<file path="src/rtl/tron_round_ctrl.sv">
// Match/round sequencer for the two-player light-cycle game: countdown, play gating,
// crash-to-score conversion, inter-round hold and match winner.
module tron_round_ctrl #(
    parameter int WIN_SCORE   = 3,
    parameter int COUNT_TICKS = 3,
    parameter int HOLD_TICKS  = 8,
    parameter int SCORE_W     = 3,
    localparam int CD_W = ($clog2(COUNT_TICKS + 1) < 2) ? 2 : $clog2(COUNT_TICKS + 1),
    localparam int HC_W = ($clog2(HOLD_TICKS + 1) < 1) ? 1 : $clog2(HOLD_TICKS + 1)
) (
    input  logic               clk,
    input  logic               reset,
    input  logic               start,
    input  logic               tick,
    input  logic               crash1,
    input  logic               crash2,
    output logic               run,
    output logic               clear,
    output logic [CD_W-1:0]    countdown,
    output logic [SCORE_W-1:0] score1,
    output logic [SCORE_W-1:0] score2,
    output logic [1:0]         round_result,
    output logic [1:0]         winner,
    output logic [2:0]         state
);

    typedef enum logic [2:0] {
        S_IDLE      = 3'd0,
        S_COUNTDOWN = 3'd1,
        S_PLAY      = 3'd2,
        S_ROUND_END = 3'd3,
        S_MATCH_END = 3'd4
    } state_t;

    state_t             state_q, state_d;
    logic               run_q, run_d;
    logic               clear_q, clear_d;
    logic [CD_W-1:0]    countdown_q, countdown_d;
    logic [SCORE_W-1:0] score1_q, score1_d;
    logic [SCORE_W-1:0] score2_q, score2_d;
    logic [1:0]         result_q, result_d;
    logic [1:0]         winner_q, winner_d;
    logic [HC_W-1:0]    hold_q, hold_d;
    logic [SCORE_W-1:0] score1_inc, score2_inc;

    localparam logic [SCORE_W-1:0] WIN_VAL = SCORE_W'(WIN_SCORE);

    // Saturating increment: a score never wraps back to zero.
    assign score1_inc = (score1_q == '1) ? score1_q : score1_q + 1'b1;
    assign score2_inc = (score2_q == '1) ? score2_q : score2_q + 1'b1;

    always_comb begin
        state_d     = state_q;
        clear_d     = 1'b0;
        countdown_d = countdown_q;
        score1_d    = score1_q;
        score2_d    = score2_q;
        result_d    = result_q;
        winner_d    = winner_q;
        hold_d      = hold_q;

        case (state_q)
            S_IDLE: begin
                countdown_d = '0;
                if (start) begin
                    state_d     = S_COUNTDOWN;
                    score1_d    = '0;
                    score2_d    = '0;
                    result_d    = 2'b00;
                    winner_d    = 2'b00;
                    countdown_d = CD_W'(COUNT_TICKS);
                    clear_d     = 1'b1;
                end
            end
            S_COUNTDOWN: begin
                if (!start) begin
                    state_d     = S_IDLE;
                    countdown_d = '0;
                end else if (tick) begin
                    countdown_d = countdown_q - 1'b1;
                    if (countdown_q == CD_W'(1))
                        state_d = S_PLAY;
                end
            end
            S_PLAY: begin
                if (!start) begin
                    state_d = S_IDLE;
                end else if (crash1 || crash2) begin
                    state_d = S_ROUND_END;
                    hold_d  = '0;
                    if (crash1 && crash2) begin
                        result_d = 2'b11;
                    end else if (crash1) begin
                        result_d = 2'b10;
                        score2_d = score2_inc;
                        if (score2_inc == WIN_VAL) begin
                            state_d  = S_MATCH_END;
                            winner_d = 2'b10;
                        end
                    end else begin
                        result_d = 2'b01;
                        score1_d = score1_inc;
                        if (score1_inc == WIN_VAL) begin
                            state_d  = S_MATCH_END;
                            winner_d = 2'b01;
                        end
                    end
                end
            end
            S_ROUND_END: begin
                if (!start) begin
                    state_d = S_IDLE;
                end else if (tick) begin
                    if (hold_q == HC_W'(HOLD_TICKS - 1)) begin
                        state_d     = S_COUNTDOWN;
                        hold_d      = '0;
                        countdown_d = CD_W'(COUNT_TICKS);
                        clear_d     = 1'b1;
                        result_d    = 2'b00;
                    end else begin
                        hold_d = hold_q + 1'b1;
                    end
                end
            end
            S_MATCH_END: begin
                if (!start)
                    state_d = S_IDLE;
            end
            default: state_d = S_IDLE;
        endcase

        // Registered so run falls on the very edge that leaves PLAY.
        run_d = (state_d == S_PLAY);
    end

    always_ff @(posedge clk or posedge reset) begin
        if (reset) begin
            state_q     <= S_IDLE;
            run_q       <= 1'b0;
            clear_q     <= 1'b0;
            countdown_q <= '0;
            score1_q    <= '0;
            score2_q    <= '0;
            result_q    <= 2'b00;
            winner_q    <= 2'b00;
            hold_q      <= '0;
        end else begin
            state_q     <= state_d;
            run_q       <= run_d;
            clear_q     <= clear_d;
            countdown_q <= countdown_d;
            score1_q    <= score1_d;
            score2_q    <= score2_d;
            result_q    <= result_d;
            winner_q    <= winner_d;
            hold_q      <= hold_d;
        end
    end

    assign run          = run_q;
    assign clear        = clear_q;
    assign countdown    = countdown_q;
    assign score1       = score1_q;
    assign score2       = score2_q;
    assign round_result = result_q;
    assign winner       = winner_q;
    assign state        = state_q;

endmodule

</file>
<file path="config.mk">
export PLATFORM = asap7
export DESIGN_NAME = tron_round_ctrl
export DESIGN_NICKNAME = d
export VERILOG_FILES = /design/src/rtl/tron_round_ctrl.sv
export SDC_FILE = /design/constraint.sdc
export NUM_CORES = 1
export LEC_CHECK = 0
export ABC_AREA = 1
export ABC_CLOCK_PERIOD_IN_PS = 330
export BUFFER_PORTS_ARGS = -buffer_cell BUFx4_ASAP7_75t_R
export CAP_MARGIN = 20
export CORE_MARGIN = 1
export CORE_UTILIZATION = 58
export CORNER = TC
export DETAILED_ROUTE_END_ITERATION = 7
export HOLD_SLACK_MARGIN = 5.0
export PLACE_DENSITY = 0.81
export SLEW_MARGIN = 20
export SYNTH_ARGS = -nofsm -noshare
export SYNTH_HDL_FRONTEND = slang
export SYNTH_SLANG_ARGS = --single-unit
</file>
<file path="constraint.sdc">
# times in ps, capacitances in fF
create_clock -name clk -period 330 [get_ports clk]
set_input_delay 66 -clock clk [delete_from_list [all_inputs] [get_ports clk]]
set_output_delay 66 -clock clk [all_outputs]
set_load 2 [all_outputs]
</file>
<file path="asap7_excerpts/config.mk">
# Excerpt of asap7/config.mk
# A value set with ?= is a default, which the design's own settings replace.
export DONT_USE_CELLS          = *x1p*_ASAP7* *xp*_ASAP7*
export DONT_USE_CELLS          += SDF* ICG*
export IO_PLACER_H             ?= M4
export IO_PLACER_V             ?= M5
export MIN_ROUTING_LAYER       ?= M2
export MIN_CLK_ROUTING_LAYER   ?= M4
export MAX_ROUTING_LAYER       ?= M7
</file>
<file path="asap7_excerpts/tech.lef">
# Excerpt of asap7/lef/asap7_tech_1x_201209.lef
LAYER M2
  TYPE ROUTING ;
  DIRECTION HORIZONTAL ;
  WIDTH 0.018 ;
  PITCH 0.045 0.036 ;
END M2
LAYER M3
  TYPE ROUTING ;
  DIRECTION VERTICAL ;
  PITCH 0.036 ;
  WIDTH 0.018 ;
END M3
LAYER M4
  TYPE ROUTING ;
  DIRECTION HORIZONTAL ;
  PITCH 0.048 ;
  WIDTH 0.024 ;
END M4
LAYER M5
  TYPE ROUTING ;
  DIRECTION VERTICAL ;
  PITCH 0.048 ;
  WIDTH 0.024 ;
END M5
LAYER M6
  TYPE ROUTING ;
  DIRECTION HORIZONTAL ;
  PITCH 0.064 ;
  WIDTH 0.032 ;
END M6
LAYER M7
  TYPE ROUTING ;
  DIRECTION VERTICAL ;
  PITCH 0.064 ;
  WIDTH 0.032 ;
  TYPE ROUTING ;
  DIRECTION VERTICAL ;
END M7
# Excerpt of asap7/lef/asap7sc7p5t_28_R_1x_220121a.lef
SITE asap7sc7p5t
  CLASS CORE ;
  SIZE 0.054 BY 0.270 ;
END asap7sc7p5t
</file>
<file path="asap7_excerpts/setRC.tcl">
# Excerpt of asap7/setRC.tcl
# Resistance in kohm and capacitance in fF, per um of wire. Final timing uses extracted values instead.
set_layer_rc -layer M2 -resistance 4.62311E-02 -capacitance 1.84542E-01
set_layer_rc -layer M3 -resistance 3.63251E-02 -capacitance 1.53955E-01
set_layer_rc -layer M4 -resistance 2.03083E-02 -capacitance 1.89434E-01
set_layer_rc -layer M5 -resistance 1.93005E-02 -capacitance 1.71593E-01
set_layer_rc -layer M6 -resistance 1.18619E-02 -capacitance 1.76146E-01
set_layer_rc -layer M7 -resistance 1.25311E-02 -capacitance 1.47030E-01
set_wire_rc -signal -resistance 3.23151E-02 -capacitance 1.73323E-01
set_wire_rc -clock -resistance 5.13971E-02 -capacitance 1.44549E-01
</file>
<file path="asap7_excerpts/cells.lib">
/* An excerpt, not the whole library; the values are those that the flow read. It holds, for a
   selection of cell families, the type with the most instances after synthesis. It also covers part
   of the worst setup path after layout. Delay tables are given for some arcs of that path. Units
   and nominal conditions, the same in each file, are given once. Everything else is left out. */
/* asap7/lib/NLDM/asap7sc7p5t_AO_RVT_TT_nldm_211120.lib.gz */
library (asap7sc7p5t_AO_RVT_TT_nldm_211120) {
  delay_model : table_lookup;
  capacitive_load_unit (1,ff);
  leakage_power_unit : "1pW";
  time_unit : "1ps";
  voltage_unit : "1V";
  nom_temperature : 25;
  nom_voltage : 0.7;
  operating_conditions (PVT_0P7V_25C) {
    process : 1;
    temperature : 25;
    voltage : 0.7;
  }
  cell (AOI21x1_ASAP7_75t_R) {
    area : 0.11664;
    leakage_power () {
      value : 126.959;
    }
    pin (Y) {
      direction : output;
      function : "(!A1 * !B) + (!A2 * !B)";
    }
    pin (A1) {
      direction : input;
      capacitance : 1.11252;
    }
    pin (A2) {
      direction : input;
      capacitance : 0.963289;
    }
    pin (B) {
      direction : input;
      capacitance : 1.13437;
    }
  }
}
/* asap7/lib/NLDM/asap7sc7p5t_INVBUF_RVT_TT_nldm_220122.lib.gz */
library (asap7sc7p5t_INVBUF_RVT_TT_nldm_211120) {
  lu_table_template (delay_template_7x7_x1) {
    variable_1 : input_net_transition;
    variable_2 : total_output_net_capacitance;
  }
  cell (INVx1_ASAP7_75t_R) {
    area : 0.04374;
    leakage_power () {
      value : 51.1588;
    }
    pin (Y) {
      direction : output;
      function : "!A";
      timing () {
        related_pin : "A";
        timing_sense : negative_unate;
        timing_type : combinational;
        cell_rise (delay_template_7x7_x1) {
          index_1 ("5, 10, 20, 40, 80, 160, 320");
          index_2 ("0.72, 1.44, 2.88, 5.76, 11.52, 23.04, 46.08");
          values ( \
            "6.90715, 9.84125, 15.5755, 26.9756, 49.6911, 95.0852, 185.841", \
            "8.69936, 11.6159, 17.3129, 28.738, 51.4415, 96.774, 187.526", \
            "11.5932, 15.2686, 21.1646, 32.4575, 55.0418, 100.506, 191.151", \
            "15.6899, 20.6986, 28.2361, 39.9619, 62.513, 107.798, 198.791", \
            "21.0838, 28.1233, 38.7407, 54.3196, 77.9532, 123.03, 213.516", \
            "28.5652, 38.3047, 53.061, 74.7708, 106.1, 154.007, 243.749", \
            "38.8422, 52.0426, 72.259, 102.852, 146.785, 210.057, 305.864" \
          );
        }
      }
    }
    pin (A) {
      direction : input;
      capacitance : 0.619928;
    }
  }
}
/* asap7/lib/NLDM/asap7sc7p5t_SEQ_RVT_TT_nldm_220123.lib */
library (asap7sc7p5t_SEQ_RVT_TT_nldm_220123) {
  cell (DFFASRHQNx1_ASAP7_75t_R) {
    area : 0.37908;
    leakage_power () {
      value : 288.555;
    }
    pin (QN) {
      direction : output;
      function : "IQN";
    }
    pin (CLK) {
      direction : input;
      capacitance : 0.462899;
    }
    pin (D) {
      direction : input;
      capacitance : 0.561679;
    }
    pin (RESETN) {
      direction : input;
      capacitance : 0.73979;
    }
    pin (SETN) {
      direction : input;
      capacitance : 1.07945;
    }
    ff (IQN,IQNN) {
      clear : "!SETN";
      clocked_on : "CLK";
      next_state : "!D";
      preset : "!RESETN";
    }
  }
}
/* asap7/lib/NLDM/asap7sc7p5t_SIMPLE_RVT_TT_nldm_211120.lib.gz */
library (asap7sc7p5t_SIMPLE_RVT_TT_nldm_211120) {
  lu_table_template (delay_template_7x7_x1) {
    variable_1 : input_net_transition;
    variable_2 : total_output_net_capacitance;
  }
  cell (NAND2x1_ASAP7_75t_R) {
    area : 0.08748;
    leakage_power () {
      value : 91.2355;
    }
    pin (Y) {
      direction : output;
      function : "(!A) + (!B)";
    }
    pin (A) {
      direction : input;
      capacitance : 0.990183;
    }
    pin (B) {
      direction : input;
      capacitance : 0.990331;
    }
  }
  cell (NAND2x2_ASAP7_75t_R) {
    area : 0.1458;
    pin (Y) {
      direction : output;
      function : "(!A) + (!B)";
      timing () {
        related_pin : "B";
        timing_sense : negative_unate;
        timing_type : combinational;
        cell_rise (delay_template_7x7_x1) {
          index_1 ("5, 10, 20, 40, 80, 160, 320");
          index_2 ("1.44, 2.88, 5.76, 11.52, 23.04, 46.08, 92.16");
          values ( \
            "8.55846, 11.6375, 17.5814, 29.141, 52.0179, 97.6616, 188.907", \
            "10.295, 13.3457, 19.2224, 30.8196, 53.7091, 99.3381, 190.594", \
            "13.4508, 16.9193, 22.8014, 34.3481, 57.3793, 103.087, 194.19", \
            "17.9853, 22.6464, 30.0821, 42.0118, 64.8345, 110.384, 201.503", \
            "24.4276, 30.8978, 40.9095, 56.0028, 79.8764, 125.16, 216.191", \
            "33.6499, 42.5444, 56.2274, 77.4247, 108.551, 155.981, 247.081", \
            "47.8284, 59.1631, 78.1231, 107.036, 149.713, 212.42, 307.624" \
          );
        }
      }
    }
    pin (A) {
      direction : input;
      capacitance : 1.92205;
    }
    pin (B) {
      direction : input;
      capacitance : 2.03952;
    }
  }
  cell (NOR2x1_ASAP7_75t_R) {
    area : 0.08748;
    leakage_power () {
      value : 82.0628;
    }
    pin (Y) {
      direction : output;
      function : "(!A * !B)";
    }
    pin (A) {
      direction : input;
      capacitance : 1.00136;
    }
    pin (B) {
      direction : input;
      capacitance : 1.01718;
    }
  }
  cell (NOR2x2_ASAP7_75t_R) {
    area : 0.1458;
    pin (Y) {
      direction : output;
      function : "(!A * !B)";
      timing () {
        related_pin : "B";
        timing_sense : negative_unate;
        timing_type : combinational;
        cell_rise (delay_template_7x7_x1) {
          index_1 ("5, 10, 20, 40, 80, 160, 320");
          index_2 ("1.44, 2.88, 5.76, 11.52, 23.04, 46.08, 92.16");
          values ( \
            "8.34589, 11.2507, 17.0118, 28.2723, 50.7796, 95.738, 185.601", \
            "9.89096, 12.8734, 18.6496, 29.9308, 52.5435, 97.4514, 187.264", \
            "12.4282, 16.01, 21.7877, 33.1574, 55.6265, 100.49, 190.381", \
            "15.8227, 20.4957, 27.949, 39.6375, 62.1807, 107.256, 196.874", \
            "20.1114, 26.5314, 36.6688, 52.0416, 75.9927, 120.925, 210.315", \
            "25.5267, 34.1195, 47.5992, 68.4126, 100.217, 147.987, 238.288", \
            "32.1251, 43.3743, 61.5303, 89.5269, 132.023, 196.224, 293.337" \
          );
        }
      }
    }
    pin (A) {
      direction : input;
      capacitance : 1.93079;
    }
    pin (B) {
      direction : input;
      capacitance : 2.05083;
    }
  }
}
</file>
Word-level counts from Yosys, hierarchy flattened
Index checks and enable logic that the tools add are counted.

storage, ports and cells
  register bits = 21
  latch bits = 0
  RAM bits = 0
  memory bits (read-only) = 0
  bits of input ports = 6
  output and inout bits = 17
  logic and storage cells = 111
  memories kept = 0

cells by class
  add/subtract/negate cells = 4
  $mul = 0
  div/mod/pow operators = 0
  order comparisons = 0
  equality and inequality tests = 23
  shifts and indexed selects = 0
  mux-type cells = 62
  bitwise logic cells = 0
  reduce and logical (&&, ||, !) cells = 13

operator list
  kind                   number
  $mux W3                25
  $mux W2                20
  $mux W4                5
  $ne A2 B2 Y1 const B   9
  $eq A3 B2 Y1 const B   5
  $pmux W3 S5            1
  $reduce_and A7 Y1      2
  $pmux W2 S3            2
  $pmux W3 S2            2
  $reduce_and A6 Y1      2
  $reduce_and A5 Y1      2
  $eq A3 B3 Y1 const B   3
  $ne A3 B3 Y1 const B   3
  $pmux W4 S2            1
  $add A3 B1 Y3 const B  2
  $reduce_bool A3 Y1     2
  $add A4 B1 Y4 const B  1
  $eq A4 B3 Y1 const B   1
  $mux W1                4
  $pmux W2 S2            1
  $reduce_bool A2 Y1     2
  $eq A3 B1 Y1 const B   1
  $logic_not A3 Y1       1
  $eq A2 B1 Y1 const B   1
  other kinds (4)        4

Logic depth before layout (Yosys ltp)
  depth in word-level cells = 10
  gate-level depth with buffers = 8
  depth with buffers taken out = 7

Worst setup path after synthesis
Ideal clock, no wire load.

  path kind = reg-to-reg
  start = register state_q[1], in the netlist state[1]
  end = register score1_q[0], in the netlist score1[0]
  arrival = 226.4 ps
  data required time = 302.0 ps
  path slack = 75.6 ps
  cell stages (with the launch flop) = 6
  buffers on the path = 0
  clock period less this slack = 254.4 ps
  path through = DFFASRHQNx1 > INVx5 > NAND3x2 > OAI21x1 > OR3x1 > OAI21x1

between the ends
  cells in the longest elaborated chain, start to end = 3
  elaborated cells between the ends (all ways) = 10
  classes of those cells = eq/ne: 6; mux: 1; reduce/logical: 3

ends and longest elaborated chain
  element                                                                     RTL line  RTL
  from (decl)                                                                 35        state_t state_q, state_d;
  from (signal assigned)                                                      148       state_q <= state_d;
  $eq A3 B2 Y1 / $logic_not A3 Y1 (equally long branches)                     62        case (state_q)
  $ne A2 B2 Y1 (no source line) / $reduce_bool A2 Y1 (equally long branches)  -
  $reduce_and A6 Y1 (no source line)                                          -
  to (signal assigned)                                                        152       score1_q <= score1_d;
  to (decl)                                                                   39        logic [SCORE_W-1:0] score1_q, score1_d;

Several ways; a longest one is shown, not always the timed one.
A chain may end at the register's enable or synchronous reset.

Worst setup path in the final report
  start = register state_q[2], in the netlist state[2]
  end = register result_q[1], in the netlist round_result[1]

between the ends
  cells in the longest elaborated chain, start to end = 3
  elaborated cells between the ends (all ways) = 12
  classes of those cells = eq/ne: 8; mux: 1; reduce/logical: 3

ends and longest elaborated chain
  element                                                                     RTL line  RTL
  $eq A3 B2 Y1 / $logic_not A3 Y1 (equally long branches)                     62
  $ne A2 B2 Y1 (no source line) / $reduce_bool A3 Y1 (equally long branches)  -
  $reduce_and A7 Y1 (no source line)                                          -
  to (signal assigned)                                                        154       result_q <= result_d;
  to (decl)                                                                   41        logic [1:0] result_q, result_d;

Several ways; a longest one is shown, not always the timed one.

The excerpt's cells in the synthesized netlist
cells by type
  cell                           number  area (µm²)
  NOR2x1                         23      2.012
  INVx1                          23      1.006
  DFFASRHQNx1                    21      7.961
  NAND2x1                        17      1.487
  AOI21x1                        14      1.633
  NOR2x2                         8       1.166
  NAND2x2                        5       0.729
  types not in the excerpt (20)  60      7.086
  total                          171     23.080

Cell delays on the worst setup path of the routed design
Loads are pin plus wire capacitance. Wire resistance can move a delay away from a plain table lookup.

launch
  path kind = reg-to-reg
  clock arrival at the launching flip-flop = 47.5 ps

arc by arc
  cell         arc        transitions   wire delay to the input (ps)  slew at the input (ps)  fanout  load (fF)  cell delay (ps)
  DFFASRHQNx1  CLK -> QN  rise -> rise  0.0                           37.5                    7       11.80      113.9
  NAND2x2      A -> Y     rise -> fall  0.9                           117.7                   5       6.08       30.9
  NOR2x2       B -> Y     fall -> rise  0.4                           37.8                    6       8.00       31.5
  OAI21x1      B -> Y     rise -> fall  0.9                           50.3                    5       6.07       37.8
  INVx1        A -> Y     fall -> rise  0.6                           50.0                    2       2.05       26.0
  OAI21x1      A2 -> Y    rise -> fall  0.2                           30.9                    1       2.24       17.9
  NAND2x2      B -> Y     fall -> rise  0.3                           22.1                    1       0.64       11.9

end of the path
  arrival = 320.7 ps
  data required time = 361.6 ps
  path slack = 41.0 ps

==> qor.txt <==
Result of the run - finished clean
Tightest slew margin relative to the limit - 44.39%
Final setup violation count - 0
Transition time at the pin with the least slew margin - 177.9 ps
ANT nets after route - 0
Post-cts hold buffer count - 0
Register clock-pin slew on the reported worst setup and hold paths - 37 ps
PortBufs - 22
Fmax - 3460 MHz
Maximum capacitance violations - 0
Multi-input combinational cell area - 12.99 um2
Setup repair after global routing missed its margin - no
Setup repair bufs after CTS - 0
Crit Path Class - reg -> reg
Highest cell delay on the worst timing path - 114 ps
VDD IR max - 2.810 mV
Clock Path Buffers - 2
Clock sink count - 21
Buf+Inv Stages, Crit Path - 1
CP Launch Type - register
Standby leakage power - 20.70 nW
Synth Warn # - 1
Cell chain of the critical path - NAND2x2 > NOR2x2 > OAI21x1 > INVx1 > OAI21x1 > NAND2x2
Crit path required time - 362 ps
Number of design rule violations left after detail routing - 0
Layout-stage area growth over the synthesis result - 18.95%
Total power draw - 0.2405 mW
Root buffer cell - BUFx2_ASAP7_75t_R
Total power divided by cell area - 8761 mW/mm2
Number of distinct library cells after synthesis - 27
Global-route usage over all layers - 7.616%
Die outline width - 8.308 um
Final clock skew - 3.716 ps
Max-slew violations - 0
Maximum level of the CTS H-tree - 1
Placement-stage worst setup slack - 46.15 ps
Count of vias placed by the detailed router - 1527
Final Cycle Share - 87.58%
Total Routed Length - 384 um
Min setup slack post-route - 40.98 ps
Core outline area - 38.90 um2
Std-Cell Rows - 23
Die Height - 8.308 um
Arrival time of data at the critical path endpoint - 321 ps
Commonest cells after routing, fill and taps aside - INVx1_ASAP7_75t_R (23), NOR2x1_ASAP7_75t_R (23), BUFx4_ASAP7_75t_R (22)
Fraction of registers with async set or reset after synthesis - 100.0%
Final-report hold violation count - 0
Drt first pass iters - 3
Worst Path Max Fanout - 7
Sequential fraction of the synthesis area - 34.49%
Ports - 23
First-iteration detailed-routing DRC count - 6
Clock tree from TritonCTS - built
RePlAce Congestion - 0.5260
TritonCTS Buffers - 3
Aggregate global routing overflow - 0
Nature of the critical path endpoint - register
Final period demand of the worst path - 289.0 ps
# diodes - 0
Number of flip-flops and latches in the synthesized netlist - 21
Fin nets - 222
Number of global-route vias before repair - 1561
Die area - 69.02 um2
Initial Utilization - 59.33%
Footprint of the flip-flops and latches - 7.961 um2
Gates resized, CTS repair - 0
Main synth FF type - DFFASRHQNx1_ASAP7_75t_R
Routed wire per std cell - 1.471 um
Slowest library cell on the worst path - DFFASRHQNx1_ASAP7_75t_R
Synth Cell Area - 23.08 um2
Fill cells - 194
Mapped Cells - 171
Per-instance average area after synthesis - 0.1350 um2
Setup Total Neg Slack - 0 ps
First-pass GRT wire length - 672 um
Clock latency on the worst-skew pair - 48 ps
Type of the worst min-delay path - reg -> reg
Pin count of the biggest net entering global routing - 22
Family of cells with the greatest summed delay on the critical path - flip-flops
Post-detailed-placement half-perimeter wirelength - 319.3 um
Share of post-route cells with drive strength above 1 - 30.23%
Via density per instance - 5.851
[where the power goes]
group          internal, mW  switching, mW  total, mW
combinational        0.0448         0.0618      0.107
clock                0.0221         0.0239     0.0460
sequential           0.0729         0.0149     0.0879
total                 0.140          0.101      0.241
[path summary, 6_finish.rpt]
check,depth (start not counted),end,slack [ps],from
max,6,round_result[1],41,state[2]
min,1,hold_q[3],57,hold_q[3]
max reg2reg,6,round_result[1],41,state[2]
min reg2reg,1,hold_q[3],57,hold_q[3]
max in group asynchronous,2,run,234,reset
min in group asynchronous,2,hold_q[1],63,reset
[synthesized netlist by cell type, drive strengths merged, types with 3 or more instances]
library cell | number | area, um2
OAI21 | 10 | 1.166
NOR2 | 31 | 3.178
NAND2 | 22 | 2.216
INV | 29 | 1.487
OA21 | 9 | 0.9185
AOI21 | 14 | 1.633
NAND3 | 8 | 1.414
AOI211 | 3 | 0.5249
BUF | 3 | 0.5978
AND2 | 6 | 0.5249
AO21 | 6 | 0.5249
DFFASRHQN | 21 | 7.961
[cells by family (layout without fill, tap and decap cells)]
kind of cell / count (synthesis) / count (layout) / synth area share [%]
other: 1 / 21 / 0.1895
and+or+nand+nor: 73 / 73 / 34.43
AOI/OAI and AO/OA: 43 / 43 / 21.16
DFF: 21 / 21 / 34.49
xor gates and xnor gates: 1 / 1 / 0.6949
buffers and inverters: 32 / 56 / 9.033
[stage by stage]
step / instance area, um2 / instances / utilization, % / hold slack [ps]
after floorplan: 23.95 / 191 / - / 56.04
after global routing: 27.45 / 261 / 70.58 / 57.22
final: 27.45 / 261 / 70.58 / 56.66
after detailed placement: 27.03 / 257 / 69.49 / 58.85
after global placement: 27.03 / 257 / 69.49 / 58.24
after CTS: 27.45 / 261 / 70.58 / 56.54
[final cells by class]
class | count | area share [%]
multi-input cells | 117 | 47.32
flip-flops and latches | 21 | 29.00
repair buffers | 23 | 8.497
inverters | 29 | 5.417
well taps | 46 | 4.886
tie cells | 21 | 3.346
clock buffers | 4 | 1.540
[worst register-to-register path, stage delays in order, from the launching register on]
cell and delay, ps:
DFFASRHQNx1_ASAP7_75t_R 114, NAND2x2_ASAP7_75t_R 32, NOR2x2_ASAP7_75t_R 32, OAI21x1_ASAP7_75t_R 39, INVx1_ASAP7_75t_R 27, OAI21x1_ASAP7_75t_R 18
NAND2x2_ASAP7_75t_R 12
[routing by layer]
layer | share of wire (%) | wire, um | vias to the layer above | track usage, %
M1 | - | - | 606 | -
M2 | 33 | 125 | 837 | 15.48
M3 | 55 | 212 | 72 | 16.75
M4 | 8.9 | 34 | 12 | 2.622
M5 | 2.9 | 11 | 0 | 2.114
M6 | 0 | 0 | 0 | 0
M7 | 0 | 0 | - | 0
[state kept, by name (all words and copies together), names as in the netlist]
name,flops
clear,1
round_result,2
score1,3
run,1
score2,3
winner,2
state,3
hold_q,4
countdown,2
Note: power is estimated with default switching activity, not from simulation.
